**src/rtl/valrdy_deserializer.sv**
```systemverilog
// Receive side of a serialized val/rdy link: gathers NBEATS narrow beats into one wide message.
// Optional macro VALRDY_DESER_OVERLAP_EN lets the first beat of the next message land while the current one leaves.
module valrdy_deserializer #(
    parameter int width  = 32,
    parameter int NBEATS = 4
) (
    input  logic                      CLK,
    input  logic                      reset_n,
    input  logic                      snd_val,
    output logic                      snd_rdy,
    input  logic [width-1:0]          snd_msg,
    output logic                      rcv_val,
    input  logic                      rcv_rdy,
    output logic [width*NBEATS-1:0]   rcv_msg
);

    localparam int               CNT_W    = (NBEATS > 1) ? $clog2(NBEATS) : 1;
    localparam logic [CNT_W-1:0] LAST_IDX = CNT_W'(NBEATS - 1);

    typedef enum logic {
        RECV = 1'b0,
        SEND = 1'b1
    } state_t;

    state_t           state;
    state_t           state_nxt;
    logic [CNT_W-1:0] cnt;
    logic [CNT_W-1:0] cnt_nxt;
    logic             wr_en;
    logic [CNT_W-1:0] wr_idx;
    logic             beat_xfer;
    logic             msg_xfer;
    logic [width-1:0] slot [NBEATS];

    assign rcv_val   = (state == SEND);
    assign beat_xfer = snd_val & snd_rdy;
    assign msg_xfer  = rcv_val & rcv_rdy;

    // reset_n gates snd_rdy directly so no beat can be taken while reset is held
    always_comb begin
        snd_rdy = 1'b0;
        if (reset_n) begin
            case (state)
                RECV:    snd_rdy = 1'b1;
`ifdef VALRDY_DESER_OVERLAP_EN
                SEND:    snd_rdy = rcv_rdy;
`endif
                default: snd_rdy = 1'b0;
            endcase
        end
    end

    always_comb begin
        state_nxt = state;
        cnt_nxt   = cnt;
        wr_en     = 1'b0;
        wr_idx    = cnt;
        case (state)
            RECV: begin
                if (beat_xfer) begin
                    wr_en  = 1'b1;
                    wr_idx = cnt;
                    if (cnt == LAST_IDX) begin
                        cnt_nxt   = '0;
                        state_nxt = SEND;
                    end else begin
                        cnt_nxt = cnt + CNT_W'(1);
                    end
                end
            end
            SEND: begin
                if (msg_xfer) begin
                    state_nxt = RECV;
                    cnt_nxt   = '0;
`ifdef VALRDY_DESER_OVERLAP_EN
                    // a beat arriving with the departing message starts the next one at slot 0
                    if (beat_xfer) begin
                        wr_en  = 1'b1;
                        wr_idx = '0;
                        if (NBEATS > 1) begin
                            cnt_nxt = CNT_W'(1);
                        end else begin
                            state_nxt = SEND;
                        end
                    end
`endif
                end
            end
            default: begin
                state_nxt = RECV;
                cnt_nxt   = '0;
            end
        endcase
    end

    always_ff @(posedge CLK or negedge reset_n) begin
        if (!reset_n) begin
            state <= RECV;
            cnt   <= '0;
        end else begin
            state <= state_nxt;
            cnt   <= cnt_nxt;
        end
    end

    // first beat received sits in the least significant slot
    for (genvar g = 0; g < NBEATS; g++) begin : g_slot
        always_ff @(posedge CLK or negedge reset_n) begin
            if (!reset_n) begin
                slot[g] <= '0;
            end else if (wr_en && (wr_idx == CNT_W'(g))) begin
                slot[g] <= snd_msg;
            end
        end
        assign rcv_msg[g*width +: width] = slot[g];
    end

endmodule

```
**config.mk**
```make
export PLATFORM = ihp-sg13g2
export DESIGN_NAME = valrdy_deserializer
export DESIGN_NICKNAME = d
export VERILOG_FILES = /design/src/rtl/valrdy_deserializer.sv
export SDC_FILE = /design/constraint.sdc
export NUM_CORES = 1
export LEC_CHECK = 0
export BUFFER_PORTS_ARGS = -buffer_cell sg13g2_buf_2
export CAP_MARGIN = 25
export CELL_PAD_IN_SITES_DETAIL_PLACEMENT = 1
export CELL_PAD_IN_SITES_GLOBAL_PLACEMENT = 1
export CORE_MARGIN = 20
export CORE_UTILIZATION = 40
export CTS_CLUSTER_DIAMETER = 120
export DETAILED_ROUTE_END_ITERATION = 10
export PLACE_DENSITY = 0.81
export SYNTH_ARGS = -nofsm -noshare
export SYNTH_HDL_FRONTEND = slang
export SYNTH_SLANG_ARGS = --single-unit
```
**constraint.sdc**
```tcl
create_clock -name CLK -period 1.4 [get_ports CLK]
set_input_delay 0.14 -clock CLK [delete_from_list [all_inputs] [get_ports CLK]]
set_output_delay 0.14 -clock CLK [all_outputs]
set_load 0.05 [all_outputs]
```
==> qor.yml, run 1 <==
clock_network:
  clk_pin_slew_worst_paths_ns: 0.02
  cts_setup_buffers: 0
  cts_tree: "built"
  clockRootBuffer: "buf_8"
  ctsHtreeMaxLevel: 5
  clock_sinks: 131
  post_cts_resized: 0
  clock_path_buffers: 3
  cts_inserted_buffers: 49
  hold_buffers: 33
  clock_latency_ns: 0.36
timing:
  clock.fmax_ghz: 0.799
  hold_violations: 0
  maxSlewViolCount: 0
  tightest_slew_ns: 0.241
  final.min_clock_period_ns: 1.25
  fin_setup_tns_ns: 0
  slew_headroom: 0.904
  drv_fanout: 1
  setup_viol: 0
  rsz0062_at_grt: "no"
  clock_skew_ns: 0.00504
  finalCritPeriodShare: 0.894
power_and_ir_drop:
  pwr-share-clk: 0.247
  p_leak_uw: 0.669
  power.density_mw_per_mm2: 1500
  vdd_ir_drop_max_v: 0.0127
  comb_power_share: 0.323
  switching_share: 0.322
  power.share.sequential: 0.430
  internal_power_uw: 13100
  switching_power_uw: 6230
layout:
  fill_cells: 1236
  layout-drive-gt1-share: 0.422
  final_cells: 569
  register_area_mm2: 0.00642
  syn2layout_area_growth_pct: 39.0
  multi_input_area_mm2: 0.00252
  diodes: 0
  fin_nets: 604
critical_path:
  critPathMaxFanout: 8
  cp_top_family: "buffers and inverters"
  setup.worst_path.class: "reg -> reg"
  slowest_stage: "dfrbpq_1"
  worstSetupStartpointType: "flop"
  path_buf_inv: 2
  slowest_delay_ns: 0.25
  cp_cell_sequence: "nand3_1, nor3_2, buf_4, buf_2, mux2_1"
  endpoint_kind: "flop"
  cp.required_ns: 1.64
  cp.depth: 5
  ff2ff_path_depth: 5
  critPathArrivalTime_ns: 1.49
outcome:
  status: "finished with violations"
  violations: "fanout limit"
drt:
  dr.pass1.iters: 4
  viasPerCell: 5.82
  drt-total-wl_um: 22000
  avgRoutedWirePerCell_um: 38.7
  dr.first_iter.drc_count: 113
  vias: 3311
  antenna_left: 0
  drcViolationCount: 0
global_route:
  track_usage: 0.0806
  grt_pass1_vias: 3849
  grt_max_degree: 17
  grt_pass1_wl_um: 32000
  overflow: 0
  grt_antenna_before_repair: 0
synthesis:
  syn-num-nets: 325
  synth_top_area_cell: "dfrbpq_1"
  synth_common_cells: "dfrbpq_1 (131), mux2_1 (126), buf_8 (12)"
  synth.most_common_cell: "dfrbpq_1"
  ys_seq_area_frac: 0.692
  avgSynthCellArea_um2: 32.1
  ys_seq_elements: 131
  syn_area_mm2: 0.00927
  synth.top_cell.area_share: 0.692
  synthCells: 289
  synth_area_leaders: "dfrbpq_1 (69%), mux2_1 (25%), buf_8 (3.1%)"
  synth_ff_type: "dfrbpq_1"
  yosysWarnings: 1
  synth_cell_types: 16
die:
  num_io_pins: 166
  start_util: 0.415
  tap_cells: 0
  dieArea_mm2: 0.0370
  die_h_um: 192
  core_mm2: 0.0224
  die_width_um: 192
  rows: 39
min_path:
  hold_depth: 4
  hp-class: "in -> reg"
place:
  dp_cells: 484
  dp_hpwl_um: 16100
  io_buffer_count: 165
  place.gp.congestion: 0.553
job:
  drv_cap: 0
==> logic make-up (layout without fill, tap and decap cells) <==
family                    count (synthesis)  count (layout)  synth area share
AOI/OAI and AO/OA                         2               2           0.00196
xor gates and xnor gates                  2               2           0.00313
buffers and inverters                    14             294            0.0360
DFF                                     131             131             0.692
muxes                                   128             128             0.251
and+or+nand+nor                          12              12            0.0160
==> sequential cells by signal, summed over array words and instances, names as in the netlist <==
| name | flops |
|---|---|
| cnt | 2 |
| rcv_val | 1 |
| rcv_msg | 128 |
==> per-stage QoR <==
stage | util | cell area (µm²) | setup WS, ns | total power, µW | hold slack [ns]
after floorplan | - | 9270 | 0.178 | 12500 | 0.237
after global placement | 0.484 | 10800 | 0.227 | 14400 | 0.308
after detailed placement | 0.484 | 10800 | 0.154 | 14500 | 0.310
after CTS | 0.577 | 12900 | 0.156 | 19400 | 0.111
after global routing | 0.577 | 12900 | 0.0849 | 20000 | 0.121
final | 0.577 | 12900 | 0.148 | 19300 | 0.122
==> routing by layer <==
layer | vias up | global-route usage | routed length, µm
Metal1 | 1703 | - | -
Metal2 | 1587 | 0.212 | 12700
Metal3 | 21 | 0.120 | 9240
Metal4 | 0 | 0.000731 | 125
Metal5 | - | 0 | 0
==> power by group through the flow <==
stage	Combinational [µW]	Sequential (µW)	Clock, µW
final	6240	8310	4770
after detailed placement	6210	8330	0
after global placement	6080	8310	0
after CTS	6280	8330	4810
after global routing	6510	8460	5010
after floorplan	1370	11100	0
==> tightest hold or removal path, cell delays in order <==
cell,delay (ns)
buf_2,0.07
nand2_1,0.07
xnor2_1,0.10
o21ai_1,0.06
==> worst paths after layout <==
check,from,end,slack [ns]
min in group asynchronous,reset_n,rcv_msg[73]$_DFFE_PN0P_,0.20
min reg2reg,rcv_msg[18]$_DFFE_PN0P_,rcv_msg[18]$_DFFE_PN0P_,0.32
max reg2reg,cnt[0]$_DFFE_PN0P_,rcv_msg[47]$_DFFE_PN0P_,0.15
min,snd_val,cnt[0]$_DFFE_PN0P_,0.12
max in group asynchronous,reset_n,rcv_msg[19]$_DFFE_PN0P_,0.59
max,cnt[0]$_DFFE_PN0P_,rcv_msg[47]$_DFFE_PN0P_,0.15
==> placed cells by master (no fill, tap or decap) <==
cell type      count
buf_2            179
dfrbpq_1         131
nand3b_1           2
o21ai_1            2
buf_8             34
dlygate4sd3_1     33
xor2_1             1
inv_1              4
xnor2_1            1
nor2b_1            1
buf_4              5
nor4_2             1
nand2b_1           2
buf_16            16
nor3_2             3
mux2_2             2
nand3_1            2
mux2_1           126
nand2_1            1
buf_1             23
==> final cells by class <==
cell class | count | share of cell area
flip-flops and latches | 131 | 0.498
inverters | 1 | 0.000422
repair buffers | 241 | 0.188
multi-input cells | 144 | 0.196
clock inverters | 3 | 0.00127
clock buffers | 49 | 0.117
Note: power is estimated with default switching activity, not from simulation.
==> run 2: changes to the inputs <==
--- a/config.mk
+++ b/config.mk
@@ -5,7 +5,6 @@
 export SDC_FILE = /design/constraint.sdc
 export NUM_CORES = 1
 export LEC_CHECK = 0
-export BUFFER_PORTS_ARGS = -buffer_cell sg13g2_buf_2
 export CAP_MARGIN = 25
 export CELL_PAD_IN_SITES_DETAIL_PLACEMENT = 1
 export CELL_PAD_IN_SITES_GLOBAL_PLACEMENT = 1
@@ -13,7 +12,9 @@
 export CORE_UTILIZATION = 40
 export CTS_CLUSTER_DIAMETER = 120
 export DETAILED_ROUTE_END_ITERATION = 10
-export PLACE_DENSITY = 0.81
+export DONT_BUFFER_PORTS = 1
+export PLACE_DENSITY = 0.72
+export SETUP_SLACK_MARGIN = 0.5
 export SYNTH_ARGS = -nofsm -noshare
 export SYNTH_HDL_FRONTEND = slang
 export SYNTH_SLANG_ARGS = --single-unit
==> constraint.sdc (replaced) <==
create_clock -name CLK -period 1.4 [get_ports CLK]
set_input_delay 0.14 -clock CLK [delete_from_list [all_inputs] [get_ports CLK]]
set_output_delay 0.14 -clock CLK [all_outputs]
set_load 0.1 [all_outputs]
==> qor.yml, run 2 (synthesis gave the netlist of run 1 again) <==
layout:
  diodes: 0  # unchanged
  fin_nets: 587  # -2.8%
  final_common_cell: "buf_8"
  final_util: 0.691  # +0.114
  register_area_mm2: 0.00644  # +0.34%
  layout-drive-gt1-share: 0.438  # +0.0158
  final_cell_mix: "buf_8 (177), mux2_1 (126), dfrbpq_1 (119)"
  fill_cells: 1009  # -18%
  largest_reg_flops: 128  # unchanged
  multi_input_area_mm2: 0.00253  # +0.14%
  syn2layout_area_growth_pct: 66.5
global_route:
  track_usage: 0.0901  # +0.00950
  grt_pass1_vias: 3857  # +0.21%
  grt_max_degree: 136  # +119
  overflow: 0  # unchanged
  grt_antenna_before_repair: 0  # unchanged
  grt_pass1_wl_um: 35400  # +11%
critical_path:
  critPathArrivalTime_ns: 1.38  # -0.11 ns
  endpoint_kind: "flop"
  cp.required_ns: 1.62  # -0.02 ns
  worstSetupStartpointType: "flop"
  r2r_end: "cnt[1]$_DFFE_PN0P_"
  rrSetupSlack_ns: 0.25  # +0.10 ns
  setup.worst_path.class: "reg -> reg"
  ff2ff_path_depth: 9  # +4
  critPathMaxFanout: 2  # -6
  r2r-start: "cnt[0]$_DFFE_PN0P_"
  cp-startpoint: "cnt[0]$_DFFE_PN0P_"
  crit_end: "cnt[1]$_DFFE_PN0P_"
drt:
  dr.pass1.iters: 4  # unchanged
  viasPerCell: 6.21  # +6.7%
  metal4_length_um: 348  # +180%
  drcViolationCount: 0  # unchanged
  wl_metal3_um: 9650  # +4.4%
  wl_metal2_um: 16600  # +31%
  vias: 3434  # +3.7%
  highest_layer: "Metal4"
  dr.first_iter.drc_count: 204  # +81%
  avgRoutedWirePerCell_um: 48.1  # +24%
  drt-total-wl_um: 26600  # +21%
  antenna_left: 0  # unchanged
place:
  dp_hpwl_um: 14200  # -12%
  io_buffer_count: 0  # -100%
  place.gp.congestion: 0.573  # +3.7%
die:
  dieArea_mm2: 0.0370  # unchanged
  num_io_pins: 166  # unchanged
  die_h_um: 192  # unchanged
  start_util: 0.415  # unchanged
  tap_cells: 0  # unchanged
  core_mm2: 0.0224  # unchanged
  die_width_um: 192  # unchanged
  rows: 39  # unchanged
timing:
  clock.fmax_ghz: 0.867  # +8.5%
  finalCritPeriodShare: 0.824  # -0.0704
  clock_skew_ns: 0.0125  # +0.00746 ns
  setup_viol: 0  # unchanged
  tightest_slew_ns: 0.446  # +0.205 ns
  slew_headroom: 0.822  # -0.0817
  rsz0062_at_grt: "yes"
  drv_fanout: 2  # +1
  fin_setup_tns_ns: 0  # unchanged
  final.min_clock_period_ns: 1.15  # -0.0986 ns
  maxSlewViolCount: 0  # unchanged
  fin_hold_ws_ns: -0.105  # -0.227 ns
  hold_violations: 116  # +116
outcome:
  violations: "hold timing, fanout limit"
  status: "finished with violations"
clock_network:
  clock_sinks: 131  # unchanged
  ctsHtreeMaxLevel: 5  # unchanged
  clock_latency_ns: 0.38  # +0.02 ns
  clock_path_buffers: 3  # unchanged
  clk_pin_slew_worst_paths_ns: 0.02  # about the same
  clockRootBuffer: "buf_8"
  cts_inserted_buffers: 49  # unchanged
  cts_tree: "built"
power_and_ir_drop:
  power.density_mw_per_mm2: 1690  # +13%
  vdd_ir_drop_max_v: 0.0292  # +130%
  power.total_uw: 26200  # +35%
  p_leak_uw: 0.610  # -8.9%
min_path:
  hp-class: "in -> async"
job:
  drv_cap: 0  # unchanged
-- run 2: cell count changes in the layout (fill, tap and decap cells not counted), moves of 2 or more --
cell           previous run  this run
buf_1                    23        16
buf_2                   179        11
buf_4                     5         3
dfrbpq_1                131       119
dfrbpq_2                  0        12
buf_8                    34       177
buf_16                   16        32
dlygate4sd3_1            33        35
-- run 2: cell type report --
cell class / instances / share of cell area
flip-flops and latches: 131 / 0.417
repair buffers: 224 / 0.320
multi-input cells: 144 / 0.164
clock buffers: 50 / 0.0979
clock inverters: 3 / 0.00106
inverters: 1 / 0.000352
-- run 2: critical path, stage by stage (launching register included) --
cell,delay (ns)
dfrbpq_2,0.19
nand3_1,0.12
buf_1,0.10
buf_1,0.07
buf_2,0.07
buf_2,0.07
buf_1,0.06
buf_2,0.07
xor2_1,0.12
o21ai_1,0.14
-- run 2: per-layer routing --
| layer | up-vias | track usage |
|---|---|---|
| Metal1 | 1680 | - |
| Metal2 | 1722 | 0.249 |
| Metal3 | 32 | 0.124 |
| Metal4 | 0 | 0.00207 |
| Metal5 | - | 0 |
-- run 2: metrics by stage --
step	instances	setup slack (ns)	hold WS, ns	instance area (µm²)
6_report	553	0.247	-0.105	15400
5_1_grt	553	0.216	-0.0648	15400
4_1_cts	544	0.338	-0.123	14300
3_5_place_dp	428	0.0762	0.273	10100
3_3_place_gp	428	0.177	0.271	10100
2_1_floorplan	289	0.225	0.237	9280
-- run 2: what timing repair did --
action                                 4_1_cts  5_1_grt
gates cloned                                 0        0
setup endpoints to repair                  249      244
hold buffers                                33        2
endpoints found under the hold margin      197       19
gates resized for setup                    350      126
setup buffers                               30        7
pin swaps                                    5        7
-- run 2: worst min-delay path by stage --
stage                 from                  endpoint  depth (start not counted)
2_1_floorplan      reset_n        cnt[0]$_DFFE_PN0P_                          0
3_3_place_gp   snd_msg[29]  rcv_msg[125]$_DFFE_PN0P_                          1
3_5_place_dp   snd_msg[10]   rcv_msg[74]$_DFFE_PN0P_                          1
4_1_cts        snd_msg[29]  rcv_msg[125]$_DFFE_PN0P_                          1
5_1_grt            reset_n   rcv_msg[77]$_DFFE_PN0P_                          0
6_report           reset_n  rcv_msg[121]$_DFFE_PN0P_                          0
-- run 2: power by group --
group          internal [µW]  switching (µW)
clock network           3400            1460
logic                   4870            7610
registers               7640            1170
==> run 3: changes to the inputs <==
--- a/config.mk
+++ b/config.mk
@@ -13,7 +13,7 @@
 export CTS_CLUSTER_DIAMETER = 120
 export DETAILED_ROUTE_END_ITERATION = 10
 export DONT_BUFFER_PORTS = 1
-export PLACE_DENSITY = 0.72
+export PLACE_DENSITY = 0.74
 export SETUP_SLACK_MARGIN = 0.5
 export SYNTH_ARGS = -nofsm -noshare
 export SYNTH_HDL_FRONTEND = slang
==> constraint.sdc (replaced) <==
create_clock -name CLK -period 0.9 [get_ports CLK]
set_input_delay 0.09 -clock CLK [delete_from_list [all_inputs] [get_ports CLK]]
set_output_delay 0.09 -clock CLK [all_outputs]
set_load 0.1 [all_outputs]
==> qor.yml, run 3 <==
clock_network:
  clock_sinks: 131  # unchanged
  clock_path_buffers: 3  # unchanged
  cts_inserted_buffers: 49  # unchanged
  clockRootBuffer: "buf_8"
  ctsHtreeMaxLevel: 5  # unchanged
synthesis:
  yosysWarnings: 1  # unchanged
  avgSynthCellArea_um2: 32.1  # unchanged
  synthCells: 289  # unchanged
  synth.most_common_cell: "dfrbpq_1"
  syn_area_mm2: 0.00927  # unchanged
  ys_seq_elements: 131  # unchanged
  ys_seq_area_frac: 0.692  # unchanged
  synth_top_area_cell: "dfrbpq_1"
  synth_cell_types: 16  # unchanged
  synth_ff_type: "dfrbpq_1"
  synth_common_cells: "dfrbpq_1 (131), mux2_1 (126), buf_8 (12)"
  synth_area_leaders: "dfrbpq_1 (69%), mux2_1 (25%), buf_8 (3.1%)"
  synth.top_cell.area_share: 0.692  # unchanged
  syn-num-nets: 325  # unchanged
global_route:
  grt_antenna_before_repair: 0
  grt_max_degree: 136
outcome:
  error: "[ERROR DPL-0033] detailed placement checks failed during check placement."
  status: "stopped before the end"
  lastStage: "global routing (5_1_grt)"
place:
  place.gp.congestion: 0.570  # -0.56%
  dp_hpwl_um: 14800  # +4.1%
  io_buffer_count: 0  # unchanged
  dp_cells: 451  # +5.4%
die:
  die_h_um: 192  # unchanged
  rows: 39  # unchanged
  die_width_um: 192  # unchanged
  num_io_pins: 166  # unchanged
  start_util: 0.415  # unchanged
timing:
  crit_endpoint: "cnt[1]$_DFFE_PN0P_/D"
  endpoint_type: "register data pin"
==> run 3: cell counts after synthesis <==
No cell type changed its count.
==> run 3: cells by family after synthesis <==
family          Yosys count  share of synthesized area
compound gates            2                    0.00196
buf+inv                  14                     0.0360
simple gates             12                     0.0160
mux                     128                      0.251
xor+xnor                  2                    0.00313
flops                   131                      0.692
==> run 3: repair_timing <==
item | in CTS
endpoints found under the hold margin | 262
pin swaps | 7
gates resized for setup | 402
endpoints found under the setup margin | 261
setup buffers | 108
hold buffers | 32
==> run 3: per-stage QoR <==
step	worst slack, ns	instance area, µm²
floorplan	-0.271	9510
detailed placement	-0.206	10900
global placement	-0.166	10900
CTS	-0.147	18300
==> run 4: changes to the inputs <==
==> config.mk (replaced) <==
export PLATFORM = ihp-sg13g2
export DESIGN_NAME = valrdy_deserializer
export DESIGN_NICKNAME = d
export VERILOG_FILES = /design/src/rtl/valrdy_deserializer.sv
export SDC_FILE = /design/constraint.sdc
export NUM_CORES = 1
export LEC_CHECK = 0
export CAP_MARGIN = 25
export CORE_MARGIN = 20
export CORE_UTILIZATION = 25
export DETAILED_ROUTE_END_ITERATION = 10
export DONT_BUFFER_PORTS = 1
export PLACE_DENSITY_LB_ADDON = 0.15
export SYNTH_ARGS = -nofsm -noshare
export SYNTH_HDL_FRONTEND = slang
export SYNTH_SLANG_ARGS = --single-unit
==> constraint.sdc (replaced) <==
create_clock -name CLK -period 1.2 [get_ports CLK]
set_input_delay 0.12 -clock CLK [delete_from_list [all_inputs] [get_ports CLK]]
set_output_delay 0.12 -clock CLK [all_outputs]
set_load 0.1 [all_outputs]
==> qor.yml, run 4 (synthesis gave the netlist of run 1 again) <==
power_and_ir_drop:
  power.total_uw: 25600
  pwr-share-clk: 0.217
  switching_power_uw: 10800
  power.share.sequential: 0.373
  p_leak_uw: 1.60
  internal_power_uw: 14900
  switching_share: 0.420
  vdd_ir_drop_max_v: 0.0160
  power.density_mw_per_mm2: 2050
  comb_power_share: 0.409
die:
  die_width_um: 233  # +21%
  dieArea_mm2: 0.0541
  num_io_pins: 166  # unchanged
  tap_cells: 0
  die_h_um: 233  # +21%
  rows: 50  # +28%
  core_mm2: 0.0363
  start_util: 0.256  # -0.159
min_path:
  hp-class: "in -> async"
critical_path:
  ff2ff_path_depth: 5
  cp_top_family: "buffers and inverters"
  path_buf_inv: 1
  critPathMaxFanout: 8
  cp.required_ns: 1.08
  r2r_end: "rcv_msg[60]$_DFFE_PN0P_"
  critPathArrivalTime_ns: 0.99
  slowest_delay_ns: 0.37
  rrSetupSlack_ns: 0.10
  slowest_stage: "buf_1"
  r2r-start: "cnt[0]$_DFFE_PN0P_"
  setup.worst_path.class: "reg -> out"
  endpoint_kind: "output port"
  cp_cell_sequence: "buf_1"
  worstSetupStartpointType: "flop"
layout:
  final_common_cell: "buf_1"
  fill_cells: 2225
  fin_nets: 560
  syn2layout_area_growth_pct: 34.7
  multi_input_area_mm2: 0.00252
  register_area_mm2: 0.00642
  largest_reg_flops: 128
  diodes: 0
  final_cell_mix: "buf_1 (136), dfrbpq_1 (130), mux2_1 (126)"
  layout-drive-gt1-share: 0.152
  final_util: 0.344
drt:
  avgRoutedWirePerCell_um: 39.7
  drt-total-wl_um: 20900
  viasPerCell: 5.78
  antenna_left: 0
  drcViolationCount: 0
  dr.pass1.iters: 4
  vias: 3038
  dr.first_iter.drc_count: 65
global_route:
  grt_pass1_wl_um: 29900
  grt_use_metal3: 0.0916
  grt-busiest-layer: "Metal2"
  metal2_usage: 0.116
  grt_antenna_before_repair: 0
  grt_max_degree: 136
  grt_pass1_vias: 3576
  track_usage: 0.0514
  overflow: 0
  grtUsagemetal4: 0
clock_network:
  cts_inserted_buffers: 49  # unchanged
  ctsHtreeMaxLevel: 5  # unchanged
  cts_tree: "built"
  clock_latency_ns: 0.38
  clk_pin_slew_worst_paths_ns: 0.03
  clock_sinks: 131  # unchanged
  clock_path_buffers: 3  # unchanged
  clockRootBuffer: "buf_8"
timing:
  hold_violations: 87
  tightest_slew_ns: 0.845
  fin_hold_ws_ns: -0.120
  fin_setup_tns_ns: 0
  clock.fmax_ghz: 0.904
  maxSlewViolCount: 0
  rsz0062_at_grt: "no"
  drv_fanout: 2
  finalCritPeriodShare: 0.921
  clock_skew_ns: 0.0126
  final.min_clock_period_ns: 1.11
  setup_ws_ns: 0.0943
  slew_headroom: 0.663
  setup_viol: 0
place:
  io_buffer_count: 0  # unchanged
  dp_hpwl_um: 14800  # about the same
  place.gp.congestion: 0.554  # -2.8%
  dp_slack_ns: 0.0235  # +0.229 ns
outcome:
  status: "finished with violations"
  violations: "hold timing, fanout limit"
job:
  drv_cap: 0
-- run 4: power groups by stage --
stage,sequential (µW),clock [µW],combinational (µW)
after floorplan,16700,0,1640
after global placement,9600,0,10500
after detailed placement,9600,0,10500
after CTS,9610,5650,10600
after global routing,9780,5880,10900
final,9570,5570,10500
-- run 4: through the flow --
| stage | cells | area, µm² |
|---|---|---|
| 2_1_floorplan | 289 | 9280 |
| 3_3_place_gp | 434 | 10300 |
| 3_5_place_dp | 434 | 10300 |
| 4_1_cts | 521 | 12400 |
| 5_1_grt | 526 | 12500 |
| 6_report | 526 | 12500 |
-- run 4: worst max path at each step --
stage / from / to / slack [ns] / cells past startpoint
2_1_floorplan: rcv_val$_DFF_PN0_ / rcv_msg[10]$_DFFE_PN0P_ / 0.03 / 4
3_3_place_gp: reset_n / rcv_msg[105]$_DFFE_PN0P_ / 0.03 / 5
3_5_place_dp: reset_n / rcv_msg[76]$_DFFE_PN0P_ / 0.02 / 5
4_1_cts: rcv_val$_DFF_PN0_ / rcv_val / 0.07 / 1
5_1_grt: reset_n / rcv_msg[22]$_DFFE_PN0P_ / 0.01 / 2
6_report: rcv_val$_DFF_PN0_ / rcv_val / 0.09 / 1
-- run 4: cell type report --
cell class,count,area share
inverters,1,0.000436
clock buffers,50,0.121
flip-flops and latches,131,0.514
repair buffers,197,0.162
clock inverters,3,0.00131
multi-input cells,144,0.202
-- run 4: repair_timing --
| action | 4_1_cts | 5_1_grt |
|---|---|---|
| setup endpoints to repair | 0 | 2 |
| gates resized for setup | 0 | 1 |
| setup buffers | 0 | 0 |
| hold buffers | 34 | 5 |
| hold endpoints to repair | 183 | 37 |
-- run 4: metal layers --
layer,share of wire,vias up,routed length (µm)
Metal1,-,1613,-
Metal2,0.49,1423,10200
Metal3,0.51,2,10600
Metal4,0.0027,0,56
Metal5,0,-,0
